<file path="src/rtl/crossbar_pkg.sv">
// Shared types and width helpers for the queued crossbar master.
package crossbar_pkg;

  typedef enum logic [2:0] {
    ST_INIT = 3'b001,
    ST_IDLE = 3'b010,
    ST_REQ  = 3'b100
  } state_e;

  localparam logic CMD_READ  = 1'b0;
  localparam logic CMD_WRITE = 1'b1;

  // Packed command layout, MSB first: {oper, addr, wdata}
  function automatic int cmd_width(input int addr_w, input int data_w);
    return 1 + addr_w + data_w;
  endfunction

endpackage

</file>
<file path="src/rtl/sync_fifo.sv">
// Single-clock FIFO with registered occupancy count; head word is read combinationally.
module sync_fifo #(
  parameter int pWidth = 8,
  parameter int pDepth = 4
) (
  input  logic                      iClk,
  input  logic                      iRst,
  input  logic                      iPush,
  input  logic                      iPop,
  input  logic [pWidth-1:0]         iData,
  output logic [pWidth-1:0]         oData,
  output logic                      oFull,
  output logic                      oEmpty,
  output logic [$clog2(pDepth):0]   oCount
);

  localparam int PTR_W = $clog2(pDepth);

  logic [pWidth-1:0] mem_q [pDepth];
  logic [pWidth-1:0] mem_d [pDepth];
  logic [PTR_W-1:0]  wr_ptr_q, wr_ptr_d;
  logic [PTR_W-1:0]  rd_ptr_q, rd_ptr_d;
  logic [PTR_W:0]    count_q, count_d;
  logic              push_ok, pop_ok;

  assign oFull   = (count_q == (PTR_W+1)'(pDepth));
  assign oEmpty  = (count_q == '0);
  assign oCount  = count_q;
  assign oData   = mem_q[rd_ptr_q];
  // Full is judged on the registered count, so a pop never makes room for a same-cycle push
  assign push_ok = iPush && !oFull;
  assign pop_ok  = iPop && !oEmpty;

  always_comb begin
    mem_d    = mem_q;
    wr_ptr_d = wr_ptr_q;
    rd_ptr_d = rd_ptr_q;
    if (push_ok) begin
      mem_d[wr_ptr_q] = iData;
      wr_ptr_d        = wr_ptr_q + 1'b1;
    end
    if (pop_ok) begin
      rd_ptr_d = rd_ptr_q + 1'b1;
    end
    count_d = count_q + (PTR_W+1)'(push_ok) - (PTR_W+1)'(pop_ok);
  end

  always_ff @(posedge iClk) begin
    if (iRst) begin
      wr_ptr_q <= '0;
      rd_ptr_q <= '0;
      count_q  <= '0;
    end else begin
      wr_ptr_q <= wr_ptr_d;
      rd_ptr_q <= rd_ptr_d;
      count_q  <= count_d;
    end
  end

  always_ff @(posedge iClk) begin
    mem_q <= mem_d;
  end

endmodule

</file>
<file path="src/rtl/crossbar_master_q.sv">
// Crossbar master that queues local read/write commands and issues them one at a time
// on the req/ack interface, with optional ack timeout.
module crossbar_master_q
  import crossbar_pkg::*;
#(
  parameter int pAddr_W     = 32,
  parameter int pData_W     = 32,
  parameter int pFifo_Depth = 4,
  parameter int pInit_Delay = 10,
  parameter int pTimeout    = 0
) (
  input  logic               iClk,
  input  logic               iRst,
  input  logic               iStart,
  input  logic               iOper,
  input  logic [pAddr_W-1:0] iAddr,
  input  logic [pData_W-1:0] iWrite_Data,
  output logic               oFull,
  output logic               oOverflow,
  output logic               oBusy,
  output logic [pData_W-1:0] oRdata,
  output logic               oRvalid,
  output logic               oWr_done,
  output logic               oTimeout,
  output logic               master_req,
  output logic [pAddr_W-1:0] master_addr,
  output logic               master_cmd,
  output logic [pData_W-1:0] master_wdata,
  input  logic               master_ack,
  input  logic [pData_W-1:0] master_rdata
);

  localparam int CMD_W  = cmd_width(pAddr_W, pData_W);
  localparam int CNT_W  = $clog2(pFifo_Depth) + 1;
  localparam int INIT_W = $clog2(pInit_Delay + 1);
  localparam int WAIT_W = (pTimeout > 1) ? $clog2(pTimeout) : 1;
  localparam logic [INIT_W-1:0] INIT_LIM = INIT_W'(pInit_Delay);
  // The wait counter holds the number of completed REQ cycles; the last allowed one is pTimeout-1
  localparam logic [WAIT_W-1:0] WAIT_LIM = (pTimeout > 0) ? WAIT_W'(pTimeout - 1) : '0;

  state_e             state_q, state_d;
  logic [INIT_W-1:0]  init_cnt_q, init_cnt_d;
  logic [WAIT_W-1:0]  wait_cnt_q, wait_cnt_d;
  logic               req_q, req_d;
  logic [pAddr_W-1:0] addr_q, addr_d;
  logic               cmd_q, cmd_d;
  logic [pData_W-1:0] wdata_q, wdata_d;
  logic [pData_W-1:0] rdata_q, rdata_d;
  logic               rvalid_q, rvalid_d;
  logic               wr_done_q, wr_done_d;
  logic               timeout_q, timeout_d;
  logic               overflow_q, overflow_d;
  logic               busy_q, busy_d;

  logic [CMD_W-1:0]   fifo_din, fifo_dout;
  logic               fifo_pop, fifo_full, fifo_empty;
  logic [CNT_W-1:0]   fifo_count, count_nxt;
  logic               push_ok;

  assign fifo_din = {iOper, iAddr, iWrite_Data};
  assign push_ok  = iStart && !fifo_full;

  sync_fifo #(
    .pWidth (CMD_W),
    .pDepth (pFifo_Depth)
  ) u_cmd_fifo (
    .iClk   (iClk),
    .iRst   (iRst),
    .iPush  (iStart),
    .iPop   (fifo_pop),
    .iData  (fifo_din),
    .oData  (fifo_dout),
    .oFull  (fifo_full),
    .oEmpty (fifo_empty),
    .oCount (fifo_count)
  );

  always_comb begin
    state_d    = state_q;
    init_cnt_d = init_cnt_q;
    wait_cnt_d = wait_cnt_q;
    req_d      = req_q;
    addr_d     = addr_q;
    cmd_d      = cmd_q;
    wdata_d    = wdata_q;
    rdata_d    = rdata_q;
    rvalid_d   = 1'b0;
    wr_done_d  = 1'b0;
    timeout_d  = 1'b0;
    overflow_d = iStart && fifo_full;
    fifo_pop   = 1'b0;

    case (state_q)
      ST_INIT: begin
        if (init_cnt_q == INIT_LIM) begin
          state_d = ST_IDLE;
        end else begin
          init_cnt_d = init_cnt_q + 1'b1;
        end
      end
      ST_IDLE: begin
        if (!fifo_empty) begin
          fifo_pop   = 1'b1;
          cmd_d      = fifo_dout[CMD_W-1];
          addr_d     = fifo_dout[pAddr_W+pData_W-1 -: pAddr_W];
          wdata_d    = fifo_dout[pData_W-1:0];
          req_d      = 1'b1;
          wait_cnt_d = '0;
          state_d    = ST_REQ;
        end
      end
      ST_REQ: begin
        // An ack in the limit cycle takes priority over the timeout
        if (master_ack) begin
          req_d   = 1'b0;
          state_d = ST_IDLE;
          if (cmd_q == CMD_READ) begin
            rdata_d  = master_rdata;
            rvalid_d = 1'b1;
          end else begin
            wr_done_d = 1'b1;
          end
        end else if ((pTimeout > 0) && (wait_cnt_q == WAIT_LIM)) begin
          req_d     = 1'b0;
          timeout_d = 1'b1;
          state_d   = ST_IDLE;
        end else if (pTimeout > 0) begin
          wait_cnt_d = wait_cnt_q + 1'b1;
        end
      end
      default: begin
        state_d    = ST_INIT;
        init_cnt_d = INIT_W'(1);
        req_d      = 1'b0;
      end
    endcase

    count_nxt = fifo_count + CNT_W'(push_ok) - CNT_W'(fifo_pop);
    busy_d    = (state_d != ST_IDLE) || (count_nxt != '0);
  end

  always_ff @(posedge iClk) begin
    if (iRst) begin
      state_q    <= ST_INIT;
      init_cnt_q <= INIT_W'(1);
      wait_cnt_q <= '0;
      req_q      <= 1'b0;
      addr_q     <= '0;
      cmd_q      <= 1'b0;
      wdata_q    <= '0;
      rdata_q    <= '0;
      rvalid_q   <= 1'b0;
      wr_done_q  <= 1'b0;
      timeout_q  <= 1'b0;
      overflow_q <= 1'b0;
      busy_q     <= 1'b1;
    end else begin
      state_q    <= state_d;
      init_cnt_q <= init_cnt_d;
      wait_cnt_q <= wait_cnt_d;
      req_q      <= req_d;
      addr_q     <= addr_d;
      cmd_q      <= cmd_d;
      wdata_q    <= wdata_d;
      rdata_q    <= rdata_d;
      rvalid_q   <= rvalid_d;
      wr_done_q  <= wr_done_d;
      timeout_q  <= timeout_d;
      overflow_q <= overflow_d;
      busy_q     <= busy_d;
    end
  end

  assign oFull        = fifo_full;
  assign oOverflow    = overflow_q;
  assign oBusy        = busy_q;
  assign oRdata       = rdata_q;
  assign oRvalid      = rvalid_q;
  assign oWr_done     = wr_done_q;
  assign oTimeout     = timeout_q;
  assign master_req   = req_q;
  assign master_addr  = addr_q;
  assign master_cmd   = cmd_q;
  assign master_wdata = wdata_q;

endmodule

</file>
<file path="config.mk">
export PLATFORM = asap7
export DESIGN_NAME = crossbar_master_q
export DESIGN_NICKNAME = d
export VERILOG_FILES = /design/src/rtl/crossbar_pkg.sv /design/src/rtl/sync_fifo.sv /design/src/rtl/crossbar_master_q.sv
export SDC_FILE = /design/constraint.sdc
export NUM_CORES = 1
export LEC_CHECK = 0
export BUFFER_PORTS_ARGS = -buffer_cell BUFx2_ASAP7_75t_R
export CAP_MARGIN = 20
export CORE_MARGIN = 0.5
export CORE_UTILIZATION = 60
export CORNER = TC
export CTS_BUF_LIST = BUFx4_ASAP7_75t_R BUFx8_ASAP7_75t_R BUFx16f_ASAP7_75t_R
export DETAILED_ROUTE_END_ITERATION = 12
export PLACE_DENSITY = 0.83
export SKIP_CTS_REPAIR_TIMING = 1
export SYNTH_ARGS = -nofsm -noshare
export SYNTH_HDL_FRONTEND = slang
export SYNTH_SLANG_ARGS = --single-unit
</file>
<file path="constraint.sdc">
# times in ps, capacitances in fF
create_clock -name iClk -period 658 [get_ports iClk]
set_input_delay 131.6 -clock iClk [delete_from_list [all_inputs] [get_ports iClk]]
set_output_delay 131.6 -clock iClk [all_outputs]
set_load 0.5 [all_outputs]
</file>
==> flow_metrics.env, run 1 <==
export IMPL_outcome="finished, final reports clean"
export IMPL_m3_length_mm=1.94
export IMPL_postRouteWirelength_mm=4.17
export IMPL_avgViaCountPerCell=7.22
export IMPL_cts_max_level=2
export IMPL_synth_area_um2=237
export IMPL_crit_slowest_cell="AND3x4"
export IMPL_die_width_um=20.9
export IMPL_grt_overflow_total=0
export IMPL_synth_area_per_cell_um2=0.131
export IMPL_critical_path_arrival_ps=494
export IMPL_min_period_ps=402
export IMPL_gp_congestion=0.533
export IMPL_p_per_area_nw_per_um2=8300
export IMPL_finClkSkew_ps=7.16
export IMPL_remaining_drc_errors=0
export IMPL_antenna_cell_count=0
export IMPL_ir_drop_v=0.00219
export IMPL_layout_cells_most_common="DFFHQNx1"
export IMPL_seq_power_share_pct=53.7
export IMPL_async_flop_share_pct=0
export IMPL_yosys_most_used_dff="DFFHQNx1"
export IMPL_die_height_um=20.9
export IMPL_core_ar_um2=391
export IMPL_worst_setup_path_end_kind="register"
export IMPL_crit_path_start_kind="register"
export IMPL_yosysSeqAreaShare_pct=46.2
export IMPL_finalSetupViolations=0
export IMPL_clockBufferDepth=3
export IMPL_achievable_frequency_mhz=2490
export IMPL_report_final_slew_viol_count=0
export IMPL_clk_root_buffer_cell="BUFx4"
export IMPL_final_cell_mix="374 x DFFHQNx1, 299 x AO21x1, 267 x NOR2x1, 214 x INVx1, 203 x BUFx2"
export IMPL_final_antenna_net_count=0
export IMPL_hold_class="input port to register"
export IMPL_rsz0062_at_grt="false"
export IMPL_clk_transition_reported_paths_ps=16
export IMPL_wl_m4_um=455
export IMPL_drt_first_iter_violations=378
export IMPL_rows=73
export IMPL_timing_worst_setup_path_type="register to register"
export IMPL_clk_latency_ps=101
export IMPL_fin_nets=2042
export IMPL_timing_setup_tns_ps=0
export IMPL_required_ps=750
export IMPL_gr_usage_all_layers_pct=11.5
export IMPL_cts_num_sinks=376
export IMPL_synth_xor_area_share_pct=0.338
export IMPL_power_switching_uw=542
export IMPL_max_cap_viol_count=0
export IMPL_post_synth_inst_count=1813
export IMPL_pwr_share_comb_pct=20.8
export IMPL_initial_core_util_pct=60.8
export IMPL_max_slew_worst_pin_slew_ps=263
export IMPL_final_layout_size_suffix_gt1_share_pct=29.1
export IMPL_dieArea_um2=436
export IMPL_layout_area_overhead_vs_synth_pct=7.47
export IMPL_grt_first_pass_wirelength_mm=6.65
export IMPL_io_buffers=203
export IMPL_power_mw=2.12
export IMPL_clockPowerShare_pct=25.5
export IMPL_cts_inserted_buffers=44
export IMPL_first_pass_iters=4
export IMPL_synth_yosys_warnings=1
export IMPL_crit_chain="NAND2x2 > OA21x2 > AND3x4 > BUFx6f > NOR2x1 > AO21x1"
export IMPL_synth_net_count=1914
export IMPL_detail_route_wirelength_m2_mm=1.65
export IMPL_via_count_of_the_first_global_routing_pass=14041
export IMPL_power_share_switching_pct=25.6
export IMPL_synthAdderAreaFrac_pct=0
export IMPL_period_share_pct=61.0
export IMPL_critical_path_max_stage_delay_ps=105
export IMPL_synth_compound_area_share_pct=23.3
export IMPL_top_level_ports=205
export IMPL_maximum_number_of_pins_on_one_net_before_global_route_repair=129
export IMPL_synth_comb_area_leader="compound AO/OA/AOI/OAI gates"
export IMPL_detail_route_wl_per_cell_um=1.97
export IMPL_hpwlAfterDp_mm=2.54
export IMPL_cellLeakagePower_nw=223
export IMPL_synth_simple_gate_area_share_pct=20.1
export IMPL_critical_path_buf_inv_count=1
export IMPL_gate_family_responsible_for_the_most_delay_along_the_worst_path="simple AND/OR/NAND/NOR gates"
export IMPL_cellInternalPower_mw=1.58
export IMPL_tritoncts="built"
export IMPL_synth_seq_cells=376
export IMPL_synth_cell_type_count=31
export IMPL_worst_slew_margin_relative_to_its_limit_pct=17.9
export IMPL_critical_path_peak_fanout=95
export IMPL_num_vias=15293
export IMPL_finalHoldViolations=0
per-layer routing:
layer / global-route usage, % / up-vias / part of all wire, %
M4: 3.09 / 139 / 11
M1: - / 6171 / -
M7: 0 / - / 0
M3: 22.5 / 834 / 47
M2: 27.7 / 8149 / 40
M6: 0 / 0 / 0
M5: 2.89 / 0 / 3.0
state kept, by name, indices dropped and copies added (netlist names):
signal	count
master_cmd	1
oWr_done	1
master_req	1
u_cmd_fifo.rd_ptr_q	2
init_cnt_q	4
oRdata	32
oOverflow	1
u_cmd_fifo.oCount	3
u_cmd_fifo.mem_q	260
master_wdata	32
oBusy	1
oRvalid	1
state_q	3
master_addr	32
u_cmd_fifo.wr_ptr_q	2
cells in the mapped netlist (2+ instances only):
cell type | number | area [um2]
AND2x4 | 2 | 0.292
BUFx2 | 77 | 5.61
AO21x1 | 299 | 26.2
AOI21x1 | 3 | 0.350
INVx1 | 216 | 9.45
AND4x1 | 3 | 0.306
DFFHQNx1 | 376 | 110
AND2x2 | 59 | 5.16
OR3x1 | 42 | 3.67
BUFx3 | 28 | 2.45
OA211x2 | 150 | 17.5
OAI21x1 | 2 | 0.233
NOR2x1 | 267 | 23.4
AOI211x1 | 32 | 5.60
OR4x1 | 3 | 0.306
BUFx6f | 17 | 2.48
OA21x2 | 53 | 5.41
NAND2x1 | 135 | 11.8
XNOR2x2 | 5 | 0.802
BUFx12f | 14 | 3.67
AND3x1 | 19 | 1.66
AND3x4 | 2 | 0.408
layout make-up:
cell class,instances,area (um2)
clock buffers,73,10.9
clock inverters,3,0.175
fillers,1939,136
inverters,217,9.54
multi-input cells,1082,104
flip-flops and latches,376,110
well taps,146,4.26
tie cells,1,0.0437
repair buffers,219,16.7
power by group through the flow:
| stage | Combinational [mW] | Clock [mW] | Sequential, mW |
|---|---|---|---|
| floorplan | 0.414 | 0 | 1.15 |
| detailed placement | 0.438 | 0 | 1.16 |
| global placement | 0.429 | 0 | 1.16 |
| CTS | 0.441 | 0.543 | 1.14 |
| global route | 0.465 | 0.565 | 1.15 |
| finish | 0.441 | 0.539 | 1.14 |
cell families after synthesis:
family / Yosys count
other cells: 1
compound gates: 540
buf+inv: 354
simple gates: 537
flops: 376
xor+xnor: 5
path summary, 6_finish.rpt:
check | end | start | cells past startpoint | slack (ps)
worst max-delay path | u_cmd_fifo.mem_q[79]$_DFFE_PP_ | u_cmd_fifo.oCount[0]$_SDFF_PP0_ | 6 | 256
worst min-delay path | u_cmd_fifo.mem_q[129]$_DFFE_PP_ | iOper | 2 | 56
worst max register to register | u_cmd_fifo.mem_q[79]$_DFFE_PP_ | u_cmd_fifo.oCount[0]$_SDFF_PP0_ | 6 | 256
worst min register to register | oWr_done$_SDFF_PP0_ | master_cmd$_SDFFE_PP0P_ | 2 | 65
through the flow:
stage	utilization, %	worst slack [ps]	hold slack, ps	area [um2]	instances
after floorplan	-	352	62.1	237	1813
after global placement	62.5	229	65.8	244	2041
after detailed placement	62.5	226	67.2	244	2041
after CTS	65.3	258	52.1	255	2117
after global routing	65.3	239	47.6	255	2117
final	65.3	256	56.2	255	2117
Note: power is estimated with default switching activity, not from simulation.
==> run 2: changes to the inputs <==
--- a/config.mk
+++ b/config.mk
@@ -8,11 +8,11 @@
 export BUFFER_PORTS_ARGS = -buffer_cell BUFx2_ASAP7_75t_R
 export CAP_MARGIN = 20
 export CORE_MARGIN = 0.5
-export CORE_UTILIZATION = 60
+export CORE_UTILIZATION = 53
 export CORNER = TC
 export CTS_BUF_LIST = BUFx4_ASAP7_75t_R BUFx8_ASAP7_75t_R BUFx16f_ASAP7_75t_R
 export DETAILED_ROUTE_END_ITERATION = 12
-export PLACE_DENSITY = 0.83
+export PLACE_DENSITY = 0.78
 export SKIP_CTS_REPAIR_TIMING = 1
 export SYNTH_ARGS = -nofsm -noshare
 export SYNTH_HDL_FRONTEND = slang
==> constraint.sdc (replaced) <==
# times in ps, capacitances in fF
create_clock -name iClk -period 330 [get_ports iClk]
set_input_delay 66 -clock iClk [delete_from_list [all_inputs] [get_ports iClk]]
set_output_delay 66 -clock iClk [all_outputs]
set_load 0.5 [all_outputs]
==> run 2 against run 1 <==
Global-route usage decreased by 0.86 points. Highest routed layer unchanged. Clock-buffer cell count increased by 2. Total power increased by 100%. Largest power group unchanged. Wire length increased by 7.9%. Critical endpoint is now oFull. Clock power increased by 110%.
==> flow_metrics.env, run 2 (synthesized netlist as in run 1, its figures left out) <==
export IMPL_crit_chain="NAND2x2 > NOR2x1 > BUFx2"
export IMPL_critical_path_peak_fanout=5
export IMPL_clk_latency_ps=104
export IMPL_num_vias=16048
export IMPL_placed_cells_incl_taps=2082
export IMPL_first_pass_iters=4
export IMPL_clockBufferDepth=3
export IMPL_via_count_of_the_first_global_routing_pass=14017
export IMPL_cts_inserted_buffers=44
export IMPL_crit_slowest_cell="DFFHQNx1"
export IMPL_clk_transition_reported_paths_ps=16
export IMPL_postLayoutCellArea_um2=273
export IMPL_timing_critical_path_from="u_cmd_fifo.oCount[0]$_SDFF_PP0_"
export IMPL_max_slew_worst_pin_slew_ps=143
export IMPL_finish_cell_count_without_fillers=2327
export IMPL_pre_cts_ws_ps=32.7
export IMPL_critical_path_buf_inv_count=1
export IMPL_hold_class="input port to register"
export IMPL_clk_root_buffer_cell="BUFx4"
export IMPL_period_share_pct=95.4
export IMPL_layout_area_overhead_vs_synth_pct=14.9
export IMPL_crit_path_start_kind="register"
export IMPL_antenna_cell_count=0
export IMPL_die_width_um=22.2
export IMPL_cts_num_sinks=376
export IMPL_gp_congestion=0.550
export IMPL_final_layout_size_suffix_gt1_share_pct=35.7
export IMPL_rsz0062_at_grt="false"
export IMPL_maximum_number_of_pins_on_one_net_before_global_route_repair=129
export IMPL_finalHoldViolations=0
export IMPL_gate_family_responsible_for_the_most_delay_along_the_worst_path="flip-flops"
export IMPL_hpwlAfterDp_mm=2.75
export IMPL_worst_r2r_setup_slack_ps=25
export IMPL_avgViaCountPerCell=6.90
export IMPL_cellLeakagePower_nw=246
export IMPL_final_hold_worst_slack_ps=6.76
export IMPL_largest_register_ff_count=260
export IMPL_fin_nets=2238
export IMPL_critical_path_arrival_ps=249
export IMPL_core_ar_um2=445
export IMPL_worst_slew_margin_relative_to_its_limit_pct=55.4
export IMPL_ff2ff_path_depth=7
export IMPL_final_cell_mix="373 x DFFHQNx1, 367 x BUFx2, 299 x AO21x1, 267 x NOR2x1, 214 x INVx1"
export IMPL_drt_first_iter_violations=332
export IMPL_ir_drop_v=0.00587
export IMPL_timing_worst_setup_path_type="register to output pin"
export IMPL_grt_overflow_total=0
export IMPL_finalSetupViolations=0
export IMPL_critical_path_max_stage_delay_ps=71
export IMPL_holdCritStartpoint="iAddr[20]"
export IMPL_die_height_um=22.2
export IMPL_tritoncts="built"
export IMPL_rows=78
export IMPL_initial_core_util_pct=53.4
export IMPL_registers_top_by_ff_count="u_cmd_fifo.mem_q"
export IMPL_critical_path_depth=3
export IMPL_min_period_ps=315
export IMPL_worst_setup_path_end_kind="output pin"
export IMPL_layout_cells_most_common="DFFHQNx1"
export IMPL_final_critical_path_setup_slack_ps=15.3
export IMPL_grt_first_pass_wirelength_mm=6.86
export IMPL_finClkSkew_ps=8.59
export IMPL_max_cap_viol_count=0
export IMPL_cts_max_level=2
export IMPL_io_buffers=203
export IMPL_dieArea_um2=491
export IMPL_top_level_ports=205
export IMPL_placed_area_um2=249
export IMPL_timing_setup_tns_ps=0
export IMPL_achievable_frequency_mhz=3180
export IMPL_gr_usage_all_layers_pct=10.6
export IMPL_worst_hold_path_num_cells=3
export IMPL_remaining_drc_errors=0
export IMPL_final_antenna_net_count=0
export IMPL_report_final_slew_viol_count=0
export IMPL_postRouteWirelength_mm=4.50
export IMPL_p_per_area_nw_per_um2=15900
export IMPL_outcome="finished, final reports clean"
export IMPL_critical_path_reg2reg_startpoint="u_cmd_fifo.oCount[1]$_SDFF_PP0_"
export IMPL_detail_route_wl_per_cell_um=1.93
export IMPL_required_ps=264
run 2: cell count changes in the layout (fill, tap and decap cells not counted), sizes merged:
| cell | before | now |
|---|---|---|
| BUF | 292 | 490 |
| INV | 220 | 222 |
run 2: worst paths after layout:
kind | to
setup / recovery | oFull
hold / removal | u_cmd_fifo.mem_q[117]$_DFFE_PP_
setup reg to reg | master_wdata[3]$_SDFFE_PP0P_
hold reg to reg | init_cnt_q[3]$_SDFFE_PP0P_
run 2: tightest hold or removal path, cell delays in order:
cell and delay [ps]:
BUFx2 15, BUFx2 21, AO21x1 22
run 2: cell type report:
class / count / area (um2)
multi-input combinational: 1082 / 104
sequential: 376 / 110
fill: 2207 / 172
clock buffer: 75 / 11.5
inverter: 217 / 9.54
clock inverter: 5 / 0.321
tie: 1 / 0.0437
timing repair buffer: 415 / 33.2
tap: 156 / 4.55
run 2: metal layers:
| layer | wire, um | GRT usage (%) | share of wire [%] |
|---|---|---|---|
| M4 | 486 | 3.59 | 11 |
| M2 | 1770 | 25.4 | 39 |
| M7 | 0 | 0 | 0 |
| M6 | 0 | 0 | 0 |
| M5 | 118 | 2.73 | 2.6 |
| M3 | 2120 | 20.5 | 47 |
run 2: stage by stage:
step                      utilization, %  total power, mW
after global placement              55.9             3.18
after floorplan                        -             3.11
after CTS                           58.6             4.30
after detailed placement            55.9             3.20
after global routing                61.3             4.46
final                               61.3             4.33
run 2: power by group:
group	leakage, nW	internal (mW)	total [mW]	switching [mW]
Sequential	85.3	1.99	2.26	0.273
Clock	15.6	0.660	1.13	0.471
Combinational	145	0.568	0.930	0.362
Total	246	3.22	4.33	1.11
==> run 3: changes to the inputs <==
--- a/config.mk
+++ b/config.mk
@@ -7,6 +7,7 @@
 export LEC_CHECK = 0
 export BUFFER_PORTS_ARGS = -buffer_cell BUFx2_ASAP7_75t_R
 export CAP_MARGIN = 20
+export CORE_ASPECT_RATIO = 1.1
 export CORE_MARGIN = 0.5
 export CORE_UTILIZATION = 53
 export CORNER = TC
==> run 3 against run 2 <==
Clock skew rose by 1.6 ps. Critical path depth unchanged. Final cell count shrank 4.7%. Sequential share of layout area rose by 1.3 points. Critical path type unchanged. Critical endpoint unchanged. Largest power group unchanged.
==> flow_metrics.env, run 3 (synthesized netlist as in run 1, its figures left out) <==
export IMPL_layout_cells_most_common="DFFHQNx1"
export IMPL_die_height_um=23.2
export IMPL_io_buffers=203
export IMPL_grt_first_pass_wirelength_mm=6.91
export IMPL_largest_register_ff_count=260
export IMPL_cts_num_sinks=376
export IMPL_remaining_drc_errors=0
export IMPL_max_cap_viol_count=0
export IMPL_first_pass_iters=4
export IMPL_critical_path_peak_fanout=8
export IMPL_crit_chain="NAND2x2 > NOR2x1 > BUFx2"
export IMPL_ir_drop_v=0.00636
export IMPL_multiInputGateArea_um2=104
export IMPL_finClkSkew_ps=10.1
export IMPL_worst_setup_path_end_kind="output pin"
export IMPL_gp_congestion=0.531
export IMPL_finalSetupViolations=0
export IMPL_fillCellCount=2210
export IMPL_postRouteWirelength_mm=4.44
export IMPL_timing_setup_tns_ps=0
export IMPL_final_antenna_net_count=0
export IMPL_initial_core_util_pct=53.4
export IMPL_period_share_pct=97.0
export IMPL_min_period_ps=320
export IMPL_worst_slew_margin_relative_to_its_limit_pct=53.7
export IMPL_top_level_ports=205
export IMPL_clk_root_buffer_cell="BUFx8"
export IMPL_cts_inserted_buffers=21
export IMPL_cellLeakagePower_nw=237
export IMPL_hold_class="input port to register"
export IMPL_avgViaCountPerCell=6.96
export IMPL_maximum_number_of_pins_on_one_net_before_global_route_repair=129
export IMPL_gate_family_responsible_for_the_most_delay_along_the_worst_path="flip-flops"
export IMPL_core_ar_um2=445
export IMPL_registers_top_by_ff_count="u_cmd_fifo.mem_q"
export IMPL_report_final_slew_viol_count=0
export IMPL_layout_area_overhead_vs_synth_pct=11.3
export IMPL_clk_transition_reported_paths_ps=18
export IMPL_area_sequential_um2=110
export IMPL_critical_path_buf_inv_count=1
export IMPL_die_width_um=21.2
export IMPL_required_ps=264
export IMPL_antenna_cell_count=0
export IMPL_cts_max_level=1
export IMPL_critical_path_max_stage_delay_ps=82
export IMPL_finalHoldViolations=0
export IMPL_final_hold_worst_slack_ps=5.68
export IMPL_timing_worst_setup_path_type="register to output pin"
export IMPL_crit_path_start_kind="register"
export IMPL_max_slew_worst_pin_slew_ps=148
export IMPL_grt_overflow_total=0
export IMPL_hpwlAfterDp_mm=2.83
export IMPL_rsz0062_at_grt="false"
export IMPL_gr_usage_all_layers_pct=10.6
export IMPL_tritoncts="built"
export IMPL_achievable_frequency_mhz=3120
export IMPL_drt_first_iter_violations=412
export IMPL_crit_slowest_cell="DFFHQNx2"
export IMPL_outcome="finished, final reports clean"
export IMPL_final_layout_size_suffix_gt1_share_pct=32.0
export IMPL_clockBufferDepth=3
export IMPL_via_count_of_the_first_global_routing_pass=13872
export IMPL_fin_nets=2141
export IMPL_rows=82
export IMPL_final_cell_mix="373 x DFFHQNx1, 299 x AO21x1, 295 x BUFx2, 267 x NOR2x1, 214 x INVx1"
export IMPL_dieArea_um2=491
export IMPL_detail_route_wl_per_cell_um=2.00
export IMPL_critical_path_arrival_ps=254
export IMPL_clk_latency_ps=94
export IMPL_num_vias=15445
export IMPL_p_per_area_nw_per_um2=15700
==> run 3: cell types whose count changed in the layout (fill, tap and decap cells not counted), sizes merged <==
cell	previous run	this run
BUF	490	368
CKINVDC	0	1
INV	222	226
==> run 3: path summary, 6_finish.rpt <==
check	start	end	slack (ps)	cells past startpoint
max reg2reg	u_cmd_fifo.oCount[0]$_SDFF_PP0_	u_cmd_fifo.mem_q[251]$_DFFE_PP_	21	6
max	u_cmd_fifo.oCount[0]$_SDFF_PP0_	oFull	10	3
min	master_rdata[14]	oRdata[14]$_SDFFE_PP0P_	6	2
min reg2reg	master_cmd$_SDFFE_PP0P_	oWr_done$_SDFF_PP0_	58	2
==> run 3: per-layer routing <==
metal	GRT usage, %	vias to the layer above	routed length [um]
M7	0	-	0
M1	-	6353	-
M5	2.23	0	98
M3	21.0	814	2100
M6	0	0	0
M2	25.9	8150	1820
M4	2.53	128	422
==> run 3: metrics by stage <==
step | power [mW] | utilization, % | area, um2 | std cells | setup slack [ps]
after global placement | 3.18 | 55.9 | 249 | 2089 | 27.8
after CTS | 4.15 | 57.9 | 257 | 2126 | 3.64
after detailed placement | 3.19 | 55.9 | 249 | 2089 | 22.3
final | 4.16 | 59.4 | 264 | 2218 | 9.76
after global routing | 4.28 | 59.4 | 264 | 2218 | 0.192
after floorplan | 3.11 | - | 237 | 1813 | 71.0
==> run 3: area by class of cell <==
type	count	share of cell area [%]
clock inverter	10	0.447
tie	1	0.0166
inverter	217	3.61
clock buffer	27	2.89
timing repair buffer	341	10.4
sequential	376	41.5
multi-input combinational	1082	39.3
tap	164	1.81
==> run 3: power breakdown <==
part | switching, mW | internal [mW] | total [mW]
registers | 0.273 | 1.99 | 2.26
logic | 0.353 | 0.556 | 0.909
clock network | 0.483 | 0.505 | 0.989
